## config.mk

```make
export PLATFORM = asap7
export DESIGN_NAME = image_write_arbiter_flat
export DESIGN_NICKNAME = d
export VERILOG_FILES = /design/src/rtl/image_write_arbiter_if.sv /design/src/rtl/image_write_arbiter.sv /design/src/flat_wrapper.sv
export SDC_FILE = /design/constraint.sdc
export NUM_CORES = 1
export LEC_CHECK = 0
export ABC_AREA = 1
export BUFFER_PORTS_ARGS = -buffer_cell BUFx2_ASAP7_75t_R
export CELL_PAD_IN_SITES_DETAIL_PLACEMENT = 1
export CELL_PAD_IN_SITES_GLOBAL_PLACEMENT = 1
export CORE_MARGIN = 1
export CORE_UTILIZATION = 45
export CORNER = TC
export CTS_CLUSTER_SIZE = 40
export DETAILED_ROUTE_END_ITERATION = 16
export MAX_ROUTING_LAYER = M5
export PLACE_DENSITY = 0.93
export REMOVE_ABC_BUFFERS = 1
export SKIP_CTS_REPAIR_TIMING = 1
export SLEW_MARGIN = 40
export SYNTH_ARGS = -nofsm -noshare
export SYNTH_HDL_FRONTEND = slang
export SYNTH_SLANG_ARGS = --single-unit
```

## constraint.sdc

```tcl
# times in ps, capacitances in fF
create_clock -name HCLK -period 505 [get_ports HCLK]
set_input_delay 50.5 -clock HCLK [delete_from_list [all_inputs] [get_ports HCLK]]
set_output_delay 50.5 -clock HCLK [all_outputs]
set_load 1 [all_outputs]
```

## src/rtl/image_write_arbiter_if.sv

```systemverilog
// Signal bundle between the two filter pipelines, the image writer sink and the
// frame arbiter. The slave view belongs to the arbiter, the master view to its environment.
interface image_write_arbiter_if;
   logic        req0_frame;
   logic        req1_frame;
   logic        req0_valid;
   logic        req1_valid;
   logic [47:0] req0_data;
   logic [47:0] req1_data;
   logic        req0_ready;
   logic        req1_ready;
   logic        sink_hsync;
   logic [47:0] sink_pix;
   logic        sink_rstn;
   logic        sink_done;
   logic        grant_id;
   logic        busy;
   logic        frame_done;
   logic        frame_err;

   modport slave (
      input  req0_frame, req1_frame, req0_valid, req1_valid, req0_data, req1_data,
      input  sink_done,
      output req0_ready, req1_ready, sink_hsync, sink_pix, sink_rstn,
      output grant_id, busy, frame_done, frame_err
   );

   modport master (
      output req0_frame, req1_frame, req0_valid, req1_valid, req0_data, req1_data,
      output sink_done,
      input  req0_ready, req1_ready, sink_hsync, sink_pix, sink_rstn,
      input  grant_id, busy, frame_done, frame_err
   );
endinterface

```

## src/rtl/image_write_arbiter.sv

```systemverilog
// Round-robin frame arbiter: grants whole frames from two pipelines to one image
// writer sink, clears the sink first, streams two-pixel beats and waits for write-done.
module image_write_arbiter #(
   parameter int WIDTH        = 768,
   parameter int HEIGHT       = 512,
   parameter int LINE_GAP     = 0,
   parameter int DONE_TIMEOUT = 1024
) (
   input logic                  HCLK,
   input logic                  HRESETn,
   image_write_arbiter_if.slave bus
);
   localparam int COL_W = (WIDTH / 2 > 1) ? $clog2(WIDTH / 2) : 1;
   localparam int ROW_W = (HEIGHT > 1) ? $clog2(HEIGHT) : 1;
   localparam int GAP_W = (LINE_GAP > 1) ? $clog2(LINE_GAP) : 1;
   localparam int TMO_W = $clog2(DONE_TIMEOUT + 1);
   localparam logic [COL_W-1:0] LAST_COL = COL_W'(WIDTH / 2 - 1);
   localparam logic [ROW_W-1:0] LAST_ROW = ROW_W'(HEIGHT - 1);
   localparam logic [GAP_W-1:0] LAST_GAP = GAP_W'((LINE_GAP > 0) ? LINE_GAP - 1 : 0);
   localparam logic [TMO_W-1:0] TMO_END  = TMO_W'(DONE_TIMEOUT);

   typedef enum logic [2:0] {
      S_IDLE = 3'd0,
      S_CLR  = 3'd1,
      S_LINE = 3'd2,
      S_GAP  = 3'd3,
      S_WAIT = 3'd4,
      S_DONE = 3'd5
   } state_t;

   state_t           state_q;
   logic [COL_W-1:0] col_q;
   logic [ROW_W-1:0] row_q;
   logic [GAP_W-1:0] gap_q;
   logic [TMO_W-1:0] tmo_q;
   logic [TMO_W-1:0] tmo_d;
   logic             grant_q;
   logic             last_q;
   logic             hsync_q;
   logic [47:0]      pix_q;
   logic             rstn_q;
   logic             done_q;
   logic             err_q;
   logic             sel_valid_s;
   logic [47:0]      sel_data_s;
   logic             pick_d;
   logic             xfer_s;

   // Route the granted requester's beat and pick the winner of the next grant
   always_comb begin
      sel_valid_s = 1'b0;
      sel_data_s  = 48'd0;
      pick_d      = 1'b0;
      if (grant_q) begin
         sel_valid_s = bus.req1_valid;
         sel_data_s  = bus.req1_data;
      end else begin
         sel_valid_s = bus.req0_valid;
         sel_data_s  = bus.req0_data;
      end
      // On a tie the requester not served last wins
      if (bus.req0_frame && bus.req1_frame) begin
         pick_d = ~last_q;
      end else begin
         pick_d = bus.req1_frame;
      end
   end

   assign xfer_s = (state_q == S_LINE) && sel_valid_s;
   assign tmo_d  = tmo_q + TMO_W'(1);

   // Frame sequencing, beat counters and registered sink/status outputs
   always_ff @(posedge HCLK or negedge HRESETn) begin
      if (!HRESETn) begin
         state_q <= S_IDLE;
         col_q   <= '0;
         row_q   <= '0;
         gap_q   <= '0;
         tmo_q   <= '0;
         grant_q <= 1'b0;
         last_q  <= 1'b1;
         hsync_q <= 1'b0;
         pix_q   <= 48'd0;
         rstn_q  <= 1'b1;
         done_q  <= 1'b0;
         err_q   <= 1'b0;
      end else begin
         hsync_q <= xfer_s;
         if (xfer_s) begin
            pix_q <= sel_data_s;
         end
         rstn_q <= 1'b1;
         done_q <= 1'b0;
         err_q  <= 1'b0;
         case (state_q)
            S_IDLE: begin
               if (bus.req0_frame || bus.req1_frame) begin
                  grant_q <= pick_d;
                  rstn_q  <= 1'b0;
                  state_q <= S_CLR;
               end
            end
            S_CLR: begin
               col_q   <= '0;
               row_q   <= '0;
               state_q <= S_LINE;
            end
            S_LINE: begin
               if (xfer_s) begin
                  if (col_q == LAST_COL) begin
                     col_q <= '0;
                     if (row_q == LAST_ROW) begin
                        tmo_q   <= '0;
                        state_q <= S_WAIT;
                     end else begin
                        row_q <= row_q + ROW_W'(1);
                        if (LINE_GAP > 0) begin
                           gap_q   <= '0;
                           state_q <= S_GAP;
                        end
                     end
                  end else begin
                     col_q <= col_q + COL_W'(1);
                  end
               end
            end
            S_GAP: begin
               if (gap_q == LAST_GAP) begin
                  state_q <= S_LINE;
               end else begin
                  gap_q <= gap_q + GAP_W'(1);
               end
            end
            S_WAIT: begin
               // A done level arriving on the expiry edge still counts as success
               if (bus.sink_done) begin
                  done_q  <= 1'b1;
                  state_q <= S_DONE;
               end else if (tmo_d == TMO_END) begin
                  done_q  <= 1'b1;
                  err_q   <= 1'b1;
                  state_q <= S_DONE;
               end else begin
                  tmo_q <= tmo_d;
               end
            end
            S_DONE: begin
               last_q  <= grant_q;
               state_q <= S_IDLE;
            end
            default: begin
               state_q <= S_IDLE;
            end
         endcase
      end
   end

   assign bus.req0_ready = (state_q == S_LINE) && !grant_q;
   assign bus.req1_ready = (state_q == S_LINE) && grant_q;
   assign bus.sink_hsync = hsync_q;
   assign bus.sink_pix   = pix_q;
   assign bus.sink_rstn  = rstn_q;
   assign bus.grant_id   = grant_q;
   assign bus.busy       = (state_q != S_IDLE);
   assign bus.frame_done = done_q;
   assign bus.frame_err  = err_q;
endmodule

```

## src/flat_wrapper.sv

```systemverilog
// flat-port wrapper written by rule: the top's interface ports become plain ports
module image_write_arbiter_flat 
#(
   parameter int WIDTH        = 768,
   parameter int HEIGHT       = 512,
   parameter int LINE_GAP     = 0,
   parameter int DONE_TIMEOUT = 1024
)
  (HCLK, HRESETn, bus_req0_frame, bus_req1_frame, bus_req0_valid, bus_req1_valid, bus_req0_data, bus_req1_data, bus_sink_done, bus_req0_ready, bus_req1_ready, bus_sink_hsync, bus_sink_pix, bus_sink_rstn, bus_grant_id, bus_busy, bus_frame_done, bus_frame_err);
  image_write_arbiter_if bus_i ();
  input logic HCLK;
  input logic HRESETn;
  input wire logic [$bits(bus_i.req0_frame)-1:0] bus_req0_frame;
  input wire logic [$bits(bus_i.req1_frame)-1:0] bus_req1_frame;
  input wire logic [$bits(bus_i.req0_valid)-1:0] bus_req0_valid;
  input wire logic [$bits(bus_i.req1_valid)-1:0] bus_req1_valid;
  input wire logic [$bits(bus_i.req0_data)-1:0] bus_req0_data;
  input wire logic [$bits(bus_i.req1_data)-1:0] bus_req1_data;
  input wire logic [$bits(bus_i.sink_done)-1:0] bus_sink_done;
  output wire logic [$bits(bus_i.req0_ready)-1:0] bus_req0_ready;
  output wire logic [$bits(bus_i.req1_ready)-1:0] bus_req1_ready;
  output wire logic [$bits(bus_i.sink_hsync)-1:0] bus_sink_hsync;
  output wire logic [$bits(bus_i.sink_pix)-1:0] bus_sink_pix;
  output wire logic [$bits(bus_i.sink_rstn)-1:0] bus_sink_rstn;
  output wire logic [$bits(bus_i.grant_id)-1:0] bus_grant_id;
  output wire logic [$bits(bus_i.busy)-1:0] bus_busy;
  output wire logic [$bits(bus_i.frame_done)-1:0] bus_frame_done;
  output wire logic [$bits(bus_i.frame_err)-1:0] bus_frame_err;
  assign bus_i.req0_frame = bus_req0_frame;
  assign bus_i.req1_frame = bus_req1_frame;
  assign bus_i.req0_valid = bus_req0_valid;
  assign bus_i.req1_valid = bus_req1_valid;
  assign bus_i.req0_data = bus_req0_data;
  assign bus_i.req1_data = bus_req1_data;
  assign bus_i.sink_done = bus_sink_done;
  assign bus_req0_ready = bus_i.req0_ready;
  assign bus_req1_ready = bus_i.req1_ready;
  assign bus_sink_hsync = bus_i.sink_hsync;
  assign bus_sink_pix = bus_i.sink_pix;
  assign bus_sink_rstn = bus_i.sink_rstn;
  assign bus_grant_id = bus_i.grant_id;
  assign bus_busy = bus_i.busy;
  assign bus_frame_done = bus_i.frame_done;
  assign bus_frame_err = bus_i.frame_err;
  image_write_arbiter #(.WIDTH(WIDTH), .HEIGHT(HEIGHT), .LINE_GAP(LINE_GAP), .DONE_TIMEOUT(DONE_TIMEOUT)) u_core (.HCLK(HCLK), .HRESETn(HRESETn), .bus(bus_i));
endmodule
```

Yosys cells after proc, flatten, opt, wreduce, memory -nomap -nowiden --
Index checks and enable logic that the tools add are counted.
Cells by class: add/subtract/negate cells 4, equality and inequality tests 17, multiplexer cells 32, bitwise gates (word level) 1, reductions and logical operators 15
Operators by type and width (number):
- 2-to-1 mux 11 bit | 5
- 2-to-1 mux 48 bit | 1
- 2-to-1 mux 9 bit | 5
- one-hot mux 9 bit (2 select lines) | 2
- one-hot mux 11 bit (2 select lines) | 1
- 2-to-1 mux 3 bit | 7
- adder 9 x 1 -> 9 bit, second input constant | 2
- equality test 9 bit, second input constant | 2
- one-hot mux 3 bit (5 select lines) | 1
- AND reduction 6 bit | 2
- adder 11 x 1 -> 11 bit, second input constant | 1
- equality test 11 bit, second input constant | 1
- 2-to-1 mux 1 bit | 10
- != test 2 x 1 -> 1 bit, second input constant | 4
- != test 2 bit, second input constant | 4
- equality test 3 x 2 -> 1 bit, second input constant | 2
- equality test 3 bit, second input constant | 2
- logical AND 1 bit | 4
- AND reduction 2 bit | 2
- AND reduction 4 bit | 1
- nonzero test 2 bit | 2
- equality test 3 x 1 -> 1 bit, second input constant | 1
- zero test 3 bit | 1
- != test 3 x 2 -> 1 bit, second input constant | 1
- 5 further kinds | 5
Word-level totals: bits in registers 87, input bits 103

Logic depth before layout (Yosys ltp) --
Gate-level depths: netlist (run 1).
depth in word-level cells 5, depth in mapped cells 10, gate-level depth less buffers 10

Worst setup path after synthesis (run 1) --
Ideal clock, no wire load.
path type register to register, start point register u_core.grant_q (netlist: u_core.bus.grant_id), end point register u_core.row_q[0], setup time 24.0 ps, arrival time 272.3 ps, path slack 208.7 ps, cell stages (with the launch flop) 10, buffers on the path 0, period minus slack after synthesis 296.3 ps, cells stage by stage DFFASRHQNx1 INVx4 NAND2x2 NAND2x2 NAND2x1 OAI21x1 OAI21x1 NOR2x2 NAND2x1 NAND2x1
Between the ends: cells in the longest elaborated chain, start to end 4
Ends and longest elaborated chain:
- start, declared | line image_write_arbiter.sv:37 | logic grant_q;
- start signal, assigned | line image_write_arbiter.sv:98 | grant_q <= pick_d;
- 2-to-1 mux 1 bit | line image_write_arbiter.sv:54 | if (grant_q) begin
- logical AND 1 bit | line image_write_arbiter.sv:69 | assign xfer_s = (state_q == S_LINE) && sel_valid_s;
- != test 2 x 1 -> 1 bit (no source line)
- AND reduction 4 bit (no source line)
- end signal, assigned | line image_write_arbiter.sv:116 | row_q <= row_q + ROW_W'(1);
- end, declared | line image_write_arbiter.sv:33 | logic [ROW_W-1:0] row_q;
Every way passes these cells. A chain may end at the register's enable or synchronous reset.

Final worst setup path (run 1) --
start point register u_core.grant_q (netlist: u_core.bus.grant_id), end point register u_core.col_q[2]
Between the ends: cells in the longest elaborated chain, start to end 4
Ends and longest elaborated chain:
- 2-to-1 mux 1 bit | line image_write_arbiter.sv:54
- logical AND 1 bit | line image_write_arbiter.sv:69
- != test 2 x 1 -> 1 bit (no source line)
- AND reduction 2 bit (no source line)
- end signal, assigned | line image_write_arbiter.sv:123 | col_q <= col_q + COL_W'(1);
- end, declared | line image_write_arbiter.sv:32 | logic [COL_W-1:0] col_q;
Every way passes these cells.

==> run metrics, run 1 <==
non-filler cells, final=between 900 and 1,000; TritonCTS clock tree=built; Worst Path Max Fanout=53; reg2reg end=u_core.col_q[2]; global-route wire length before repair=between 2 and 3 mm; Req. time, crit path=around 550 ps; Slew Limit Headroom=49.7%; skew final=slightly below 5 ps; H-tree levels=3; mapped cell area=76.5 sq um; CP endpoint kind=flop; most frequent cell after synthesis=AO21x1; total routed wirelength=1.84 mm; Synth top cells by count=AO21x1 (111), AND2x2 (103), INVx1 (94); Die W=15.0 um; Layout Nets=between 900 and 1,000; Syn. warnings=1; fin crit period=about 400 ps; largest net degree at the start of global routing=between 50 and 60; post-place instance area=roughly 93 sq um; peak supply drop=between 1 and 1.5 mV; R2R Setup Slk=110 ps; vias in the first global route=about 6,000; syn avg cell area=0.128 sq um; Worst-Margin Slew=161 ps; Hold Violations, Final=0; clock buffer depth=2; Global Route Usage Sum=around an eighth; die height=roughly 15 um; Post-DRT Antenna Nets=0; layout cell share with drive strength beyond 1=a little over a third; Pre-antenna DRT Iters=4; Slew Viols, Final=0; leakage=66.1 nW; Final setup viols=0; synth unique cells=28; number of port buffers=158; buffers and inverters on the worst path=2; fin util=57.5%; final hold slack=~5.1 ps; Finished Cell Area=~95 sq um; outcome=complete, no violations; asr flop ratio synth=between 90% and 100%; clock sink count=86; Synth area leaders=DFFASRHQNx1 (43%), AO21x1 (13%), AND2x2 (12%), NAND2x1 (5.5%), INVx1 (5.4%); area leader, netlist=DFFASRHQNx1; grt total ovfl=0; Worst-Skew Late Latency=approximately 66 ps; Crit path max-delay family=simple AND/OR/NAND/NOR gates; total I/O pin count=about 160; R2R cell count=8; Area Overhead vs Synth=23.6%; sequential area share after synthesis=between 40% and 50%; clock slew at reported path FFs=27 ps; Core Area=approximately 160 sq um; via count=slightly below 6,000; Detail Placement HPWL=about 1.4 mm; number of diodes=0; crit path from=u_core.bus.grant_id; Gate Count Post-Synth=around 600; Pwr Density=~4300 nW/um^2; FF+latch count, synth=between 80 and 90; Max-Cap Viols=0; Crit Path Class=flop to flop; Initial Util=approximately 46%; slowest stage delay, CP=77 ps; worst-path cell chain=BUFx3 > NAND2x1 > NAND2x2 > NAND2x1 > BUFx3 > AND2x2 > OR3x1 > AND3x1; die area=approximately 230 sq um; via/cell ratio=6.29; wire per inst=slightly below 2 um; clock buffer count from CTS=9; DRC Markers=0; number of cell rows=47; fmax=around 2500 MHz; CP max stage cell=DFFASRHQNx1; RSZ-0062 raised after global routing=no; Top FF cell, synth=DFFASRHQNx1; reg2reg start=u_core.bus.grant_id; clock root buffer=BUFx4; Hold Path Class=input pin to asynchronous set/reset pin; final worst-path cycle share=78.3%; top cell type's share of synthesized area=a little over two fifths; routability-driven placement congestion ratio=a little over 0.6; placed cells=~910; CP arrival=roughly 440 ps; drt initial violations=95; Critical Path Source Type=flop
-- layout by cell type, fill, tap and decap left out --
| master | instances |
|---|---|
| TIEHIx1 | 86 |
| NOR3x1 | 6 |
| AO21x1 | 111 |
| BUFx6f | 1 |
| NAND2x2 | 4 |
| INVx2 | 4 |
| NAND2x1 | 48 |
| DFFASRHQNx1 | 86 |
| BUFx3 | 4 |
| OA21x2 | 6 |
| AOI21x1 | 10 |
| INVx3 | 2 |
| AND2x2 | 103 |
| OA211x2 | 1 |
| AND3x2 | 1 |
| AND3x1 | 16 |
| NOR2x2 | 2 |
| INVx1 | 94 |
| NOR2x1 | 22 |
| XOR2x2 | 1 |
| OAI22x1 | 2 |
| BUFx4 | 9 |
| OR2x2 | 1 |
| INVx4 | 4 |
| OR3x2 | 1 |
| OR3x1 | 6 |
| OAI21x1 | 27 |
| NAND3x1 | 16 |
| AOI22x1 | 2 |
| BUFx2 | 161 |
| BUFx8 | 1 |
-- cell type report --
| class | instances | area, sq um |
|---|---|---|
| Fill cell | 1313 | 69.9 |
| Multi-Input combinational cell | 386 | 37.3 |
| Sequential cell | 86 | 32.6 |
| Timing Repair Buffer | 165 | 12.2 |
| Inverter | 99 | 4.43 |
| Tie cell | 86 | 3.76 |
| Tap cell | 94 | 2.74 |
| Clock buffer | 11 | 1.17 |
| Clock inverter | 5 | 0.408 |
-- logic make-up after synthesis --
family | Yosys count | share of synthesized area, %
AND/OR/NAND/NOR | 226 | 28.5
AO/OA/AOI/OAI | 159 | 20.1
buffers and inverters | 126 | 8.58
flip-flops | 86 | 42.6
XOR/XNOR | 1 | 0.210
other | 1 | 0.0572
-- power by group --
group | internal, mW | switching [mW]
clock network | 0.0451 | 0.0720
registers | 0.170 | 0.0130
logic | 0.0559 | 0.0522
total | 0.271 | 0.137
-- layer usage --
metal / global-route usage, % / wire length (um)
M2: 20.3 / 611
M3: 21.8 / 947
M4: 3.44 / 164
M5: 4.33 / 118
M6: - / 0
M7: - / 0
-- registers in the layout (all words and copies together), names as in the netlist --
| name | count |
|---|---|
| u_core.bus.frame_done | 1 |
| u_core.bus.frame_err | 1 |
| u_core.bus.grant_id | 1 |
| u_core.bus.sink_hsync | 1 |
| u_core.bus.sink_pix | 48 |
| u_core.bus.sink_rstn | 1 |
| u_core.col_q | 9 |
| u_core.last_q | 1 |
| u_core.row_q | 9 |
| u_core.state_q | 3 |
| u_core.tmo_q | 11 |
-- worst max path at each step --
stage	to	slack, ps	cells past startpoint
floorplan	u_core.col_q[3]	-130	7
global placement	u_core.col_q[4]	122	8
detailed placement	u_core.col_q[2]	110	8
CTS	u_core.col_q[2]	103	8
global route	u_core.col_q[2]	94	8
finish	u_core.col_q[2]	110	8
-- stage by stage --
step / setup slack [ps] / TNS, ps / total power [mW]
finish: 110 / 0 / 0.408
global route: 94.3 / 0 / 0.423
CTS: 103 / 0 / 0.409
detailed placement: 110 / 0 / 0.295
global placement: 122 / 0 / 0.292
floorplan: -130 / -5537 / 0.256
Power figures use the tool's default switching activity.
==> run 2: changes to the inputs <==
--- a/config.mk
+++ b/config.mk
@@ -10,12 +10,12 @@
 export CELL_PAD_IN_SITES_DETAIL_PLACEMENT = 1
 export CELL_PAD_IN_SITES_GLOBAL_PLACEMENT = 1
 export CORE_MARGIN = 1
-export CORE_UTILIZATION = 45
+export CORE_UTILIZATION = 42
 export CORNER = TC
 export CTS_CLUSTER_SIZE = 40
 export DETAILED_ROUTE_END_ITERATION = 16
 export MAX_ROUTING_LAYER = M5
-export PLACE_DENSITY = 0.93
+export PLACE_DENSITY = 0.88
 export REMOVE_ABC_BUFFERS = 1
 export SKIP_CTS_REPAIR_TIMING = 1
 export SLEW_MARGIN = 40
==> constraint.sdc (replaced) <==
# times in ps, capacitances in fF
create_clock -name HCLK -period 388 [get_ports HCLK]
set_input_delay 38.8 -clock HCLK [delete_from_list [all_inputs] [get_ports HCLK]]
set_output_delay 38.8 -clock HCLK [all_outputs]
set_load 1 [all_outputs]
==> run 2 against run 1 <==
- worst hold slack improved by 0.36 ps
- via count down 0.65%
- power rose by 33%
- core utilization shrank 3.3 points
- cell area rose by 1.9%
- worst setup slack lost 57 ps
- global-route usage down 1.7 points
- critical path type is now flop to output pin
==> run metrics, run 2 (synthesized netlist as in run 1, its figures left out) <==
global-route wire length before repair=about 2.8 mm; reg2reg end=u_core.row_q[0]; crit path from=u_core.state_q[1]; Pwr Density=roughly 5600 nW/um^2; Global Route Usage Sum=between 10% and 20%; commonest non-fill, non-tap cells in the layout=BUFx2 (165), AO21x1 (111), AND2x2 (103); H-tree levels=3; Worst-Margin Slew=between 150 and 200 ps; layout cell share with drive strength beyond 1=37.4%; final worst-path cycle share=~86%; sequential power share=between 40% and 50%; clock root buffer=BUFx4; Critical Path Source Type=flop; FILL cells=~1,400; number of cell rows=49; die height=15.5 um; die area=approximately 240 sq um; sw power=~0.19 mW; Worst Path Max Fanout=12; post-place instance area=approximately 94 sq um; clock buffer depth=2; Hold Path Class=input pin to flop; RSZ-0062 raised after global routing=no; Worst-Skew Late Latency=roughly 66 ps; DRC Markers=0; Max-Cap Viols=0; grt total ovfl=0; clock slew at reported path FFs=between 20 and 30 ps; Die W=between 15 and 20 um; via count=approximately 5,800; Req. time, crit path=between 300 and 400 ps; clock sink count=86; Int Power=about 0.36 mW; Detail Placement HPWL=around 1.3 mm; sw frac=between 30% and 40%; peak supply drop=2.37 mV; Post-DRT Antenna Nets=0; wire per inst=1.84 um; R2R Setup Slk=between 50 and 60 ps; fin crit period=between 300 and 400 ps; Crit Path Class=flop to output pin; vias in the first global route=roughly 5,700; most common cell after layout, fill and taps aside=BUFx2; leakage=a little under 70 nW; Area Overhead vs Synth=26.0%; number of diodes=0; Final setup viols=0; power share of the combinational group=26.0%; Hold Path Stages=3; TritonCTS clock tree=built; R2R cell count=7; reg2reg start=u_core.state_q[1]; max FFs per register=48; total I/O pin count=approximately 160; clock buffer count from CTS=9; Core Area=around 180 sq um; HP Start=bus_req1_data[12]; via/cell ratio=roughly 6.1; Finished Cell Area=96.3 sq um; Clock Power Share=a little under a third; total routed wirelength=~1.7 mm; skew final=4.63 ps; drt initial violations=116; CP arrival=around 300 ps; Slew Viols, Final=0; fmax=2980 MHz; Pre-antenna DRT Iters=4; outcome=complete, no violations; Layout Nets=948; fin util=between 50% and 60%; CP endpoint kind=output pin; Hold Violations, Final=0; largest net degree at the start of global routing=53; Initial Util=between 40% and 50%; number of port buffers=about 160; Slew Limit Headroom=43.5%; routability-driven placement congestion ratio=0.590; worst setup path endpoint=bus_req1_ready
run 2: cell types whose count changed in the layout (fill, tap and decap cells not counted):
cell and delta:
BUFx3 +5, BUFx2 +4, INVx4 -3, BUFx6f +2
INVx5 +2, CKINVDCx5p33 +1, CKINVDCx6p67 +1, INVx3 -1
INVx6 +1
run 2: final cells by class:
type                            count  area (sq um)  area share [%]
Tap cell                           98          2.86            2.97
Sequential cell                    86          32.6            33.8
Clock buffer                       10          1.09            1.14
Clock inverter                      6          1.06            1.11
Tie cell                           86          3.76            3.91
Multi-Input combinational cell    386          37.3            38.7
Inverter                           99          4.43            4.60
Timing Repair Buffer              177          13.3            13.8
run 2: per-stage QoR:
stage / std cells / TNS, ps / worst slack [ps] / power (mW) / hold slack, ps
floorplan: 657 / -13712 / -247 / 0.333 / 12.1
global placement: 925 / 0 / 67.9 / 0.381 / 57.0
detailed placement: 925 / 0 / 61.3 / 0.383 / 57.3
CTS: 941 / 0 / 51.2 / 0.544 / -20.0
global route: 948 / 0 / 41.5 / 0.561 / 0.178
finish: 948 / 0 / 52.8 / 0.541 / 5.41
run 2: power groups by stage:
stage / sequential [mW] / combinational (mW) / clock [mW]
6_report: 0.237 / 0.141 / 0.163
2_1_floorplan: 0.242 / 0.0911 / 0
3_3_place_gp: 0.243 / 0.138 / 0
3_5_place_dp: 0.243 / 0.140 / 0
5_1_grt: 0.238 / 0.149 / 0.174
4_1_cts: 0.237 / 0.140 / 0.167
run 2: worst min-delay path by stage:
stage,to
CTS,u_core.bus.sink_rstn
global placement,u_core.bus.sink_rstn
global route,u_core.bus.sink_pix[12]
detailed placement,u_core.bus.sink_rstn
floorplan,u_core.bus.sink_rstn
finish,u_core.bus.sink_pix[12]
run 2: worst max-delay path, cell delays in order (launching register included):
cell and delay [ps]:
DFFASRHQNx1 74, INVx2 19, AND3x2 51, BUFx3 39
AND2x2 25, BUFx2 19
run 2: per-layer routing:
layer,wire length (um),global-route usage (%)
M2,707,21.3
M3,815,17.5
M4,145,2.03
M5,74,3.02
M6,0,-
M7,0,-
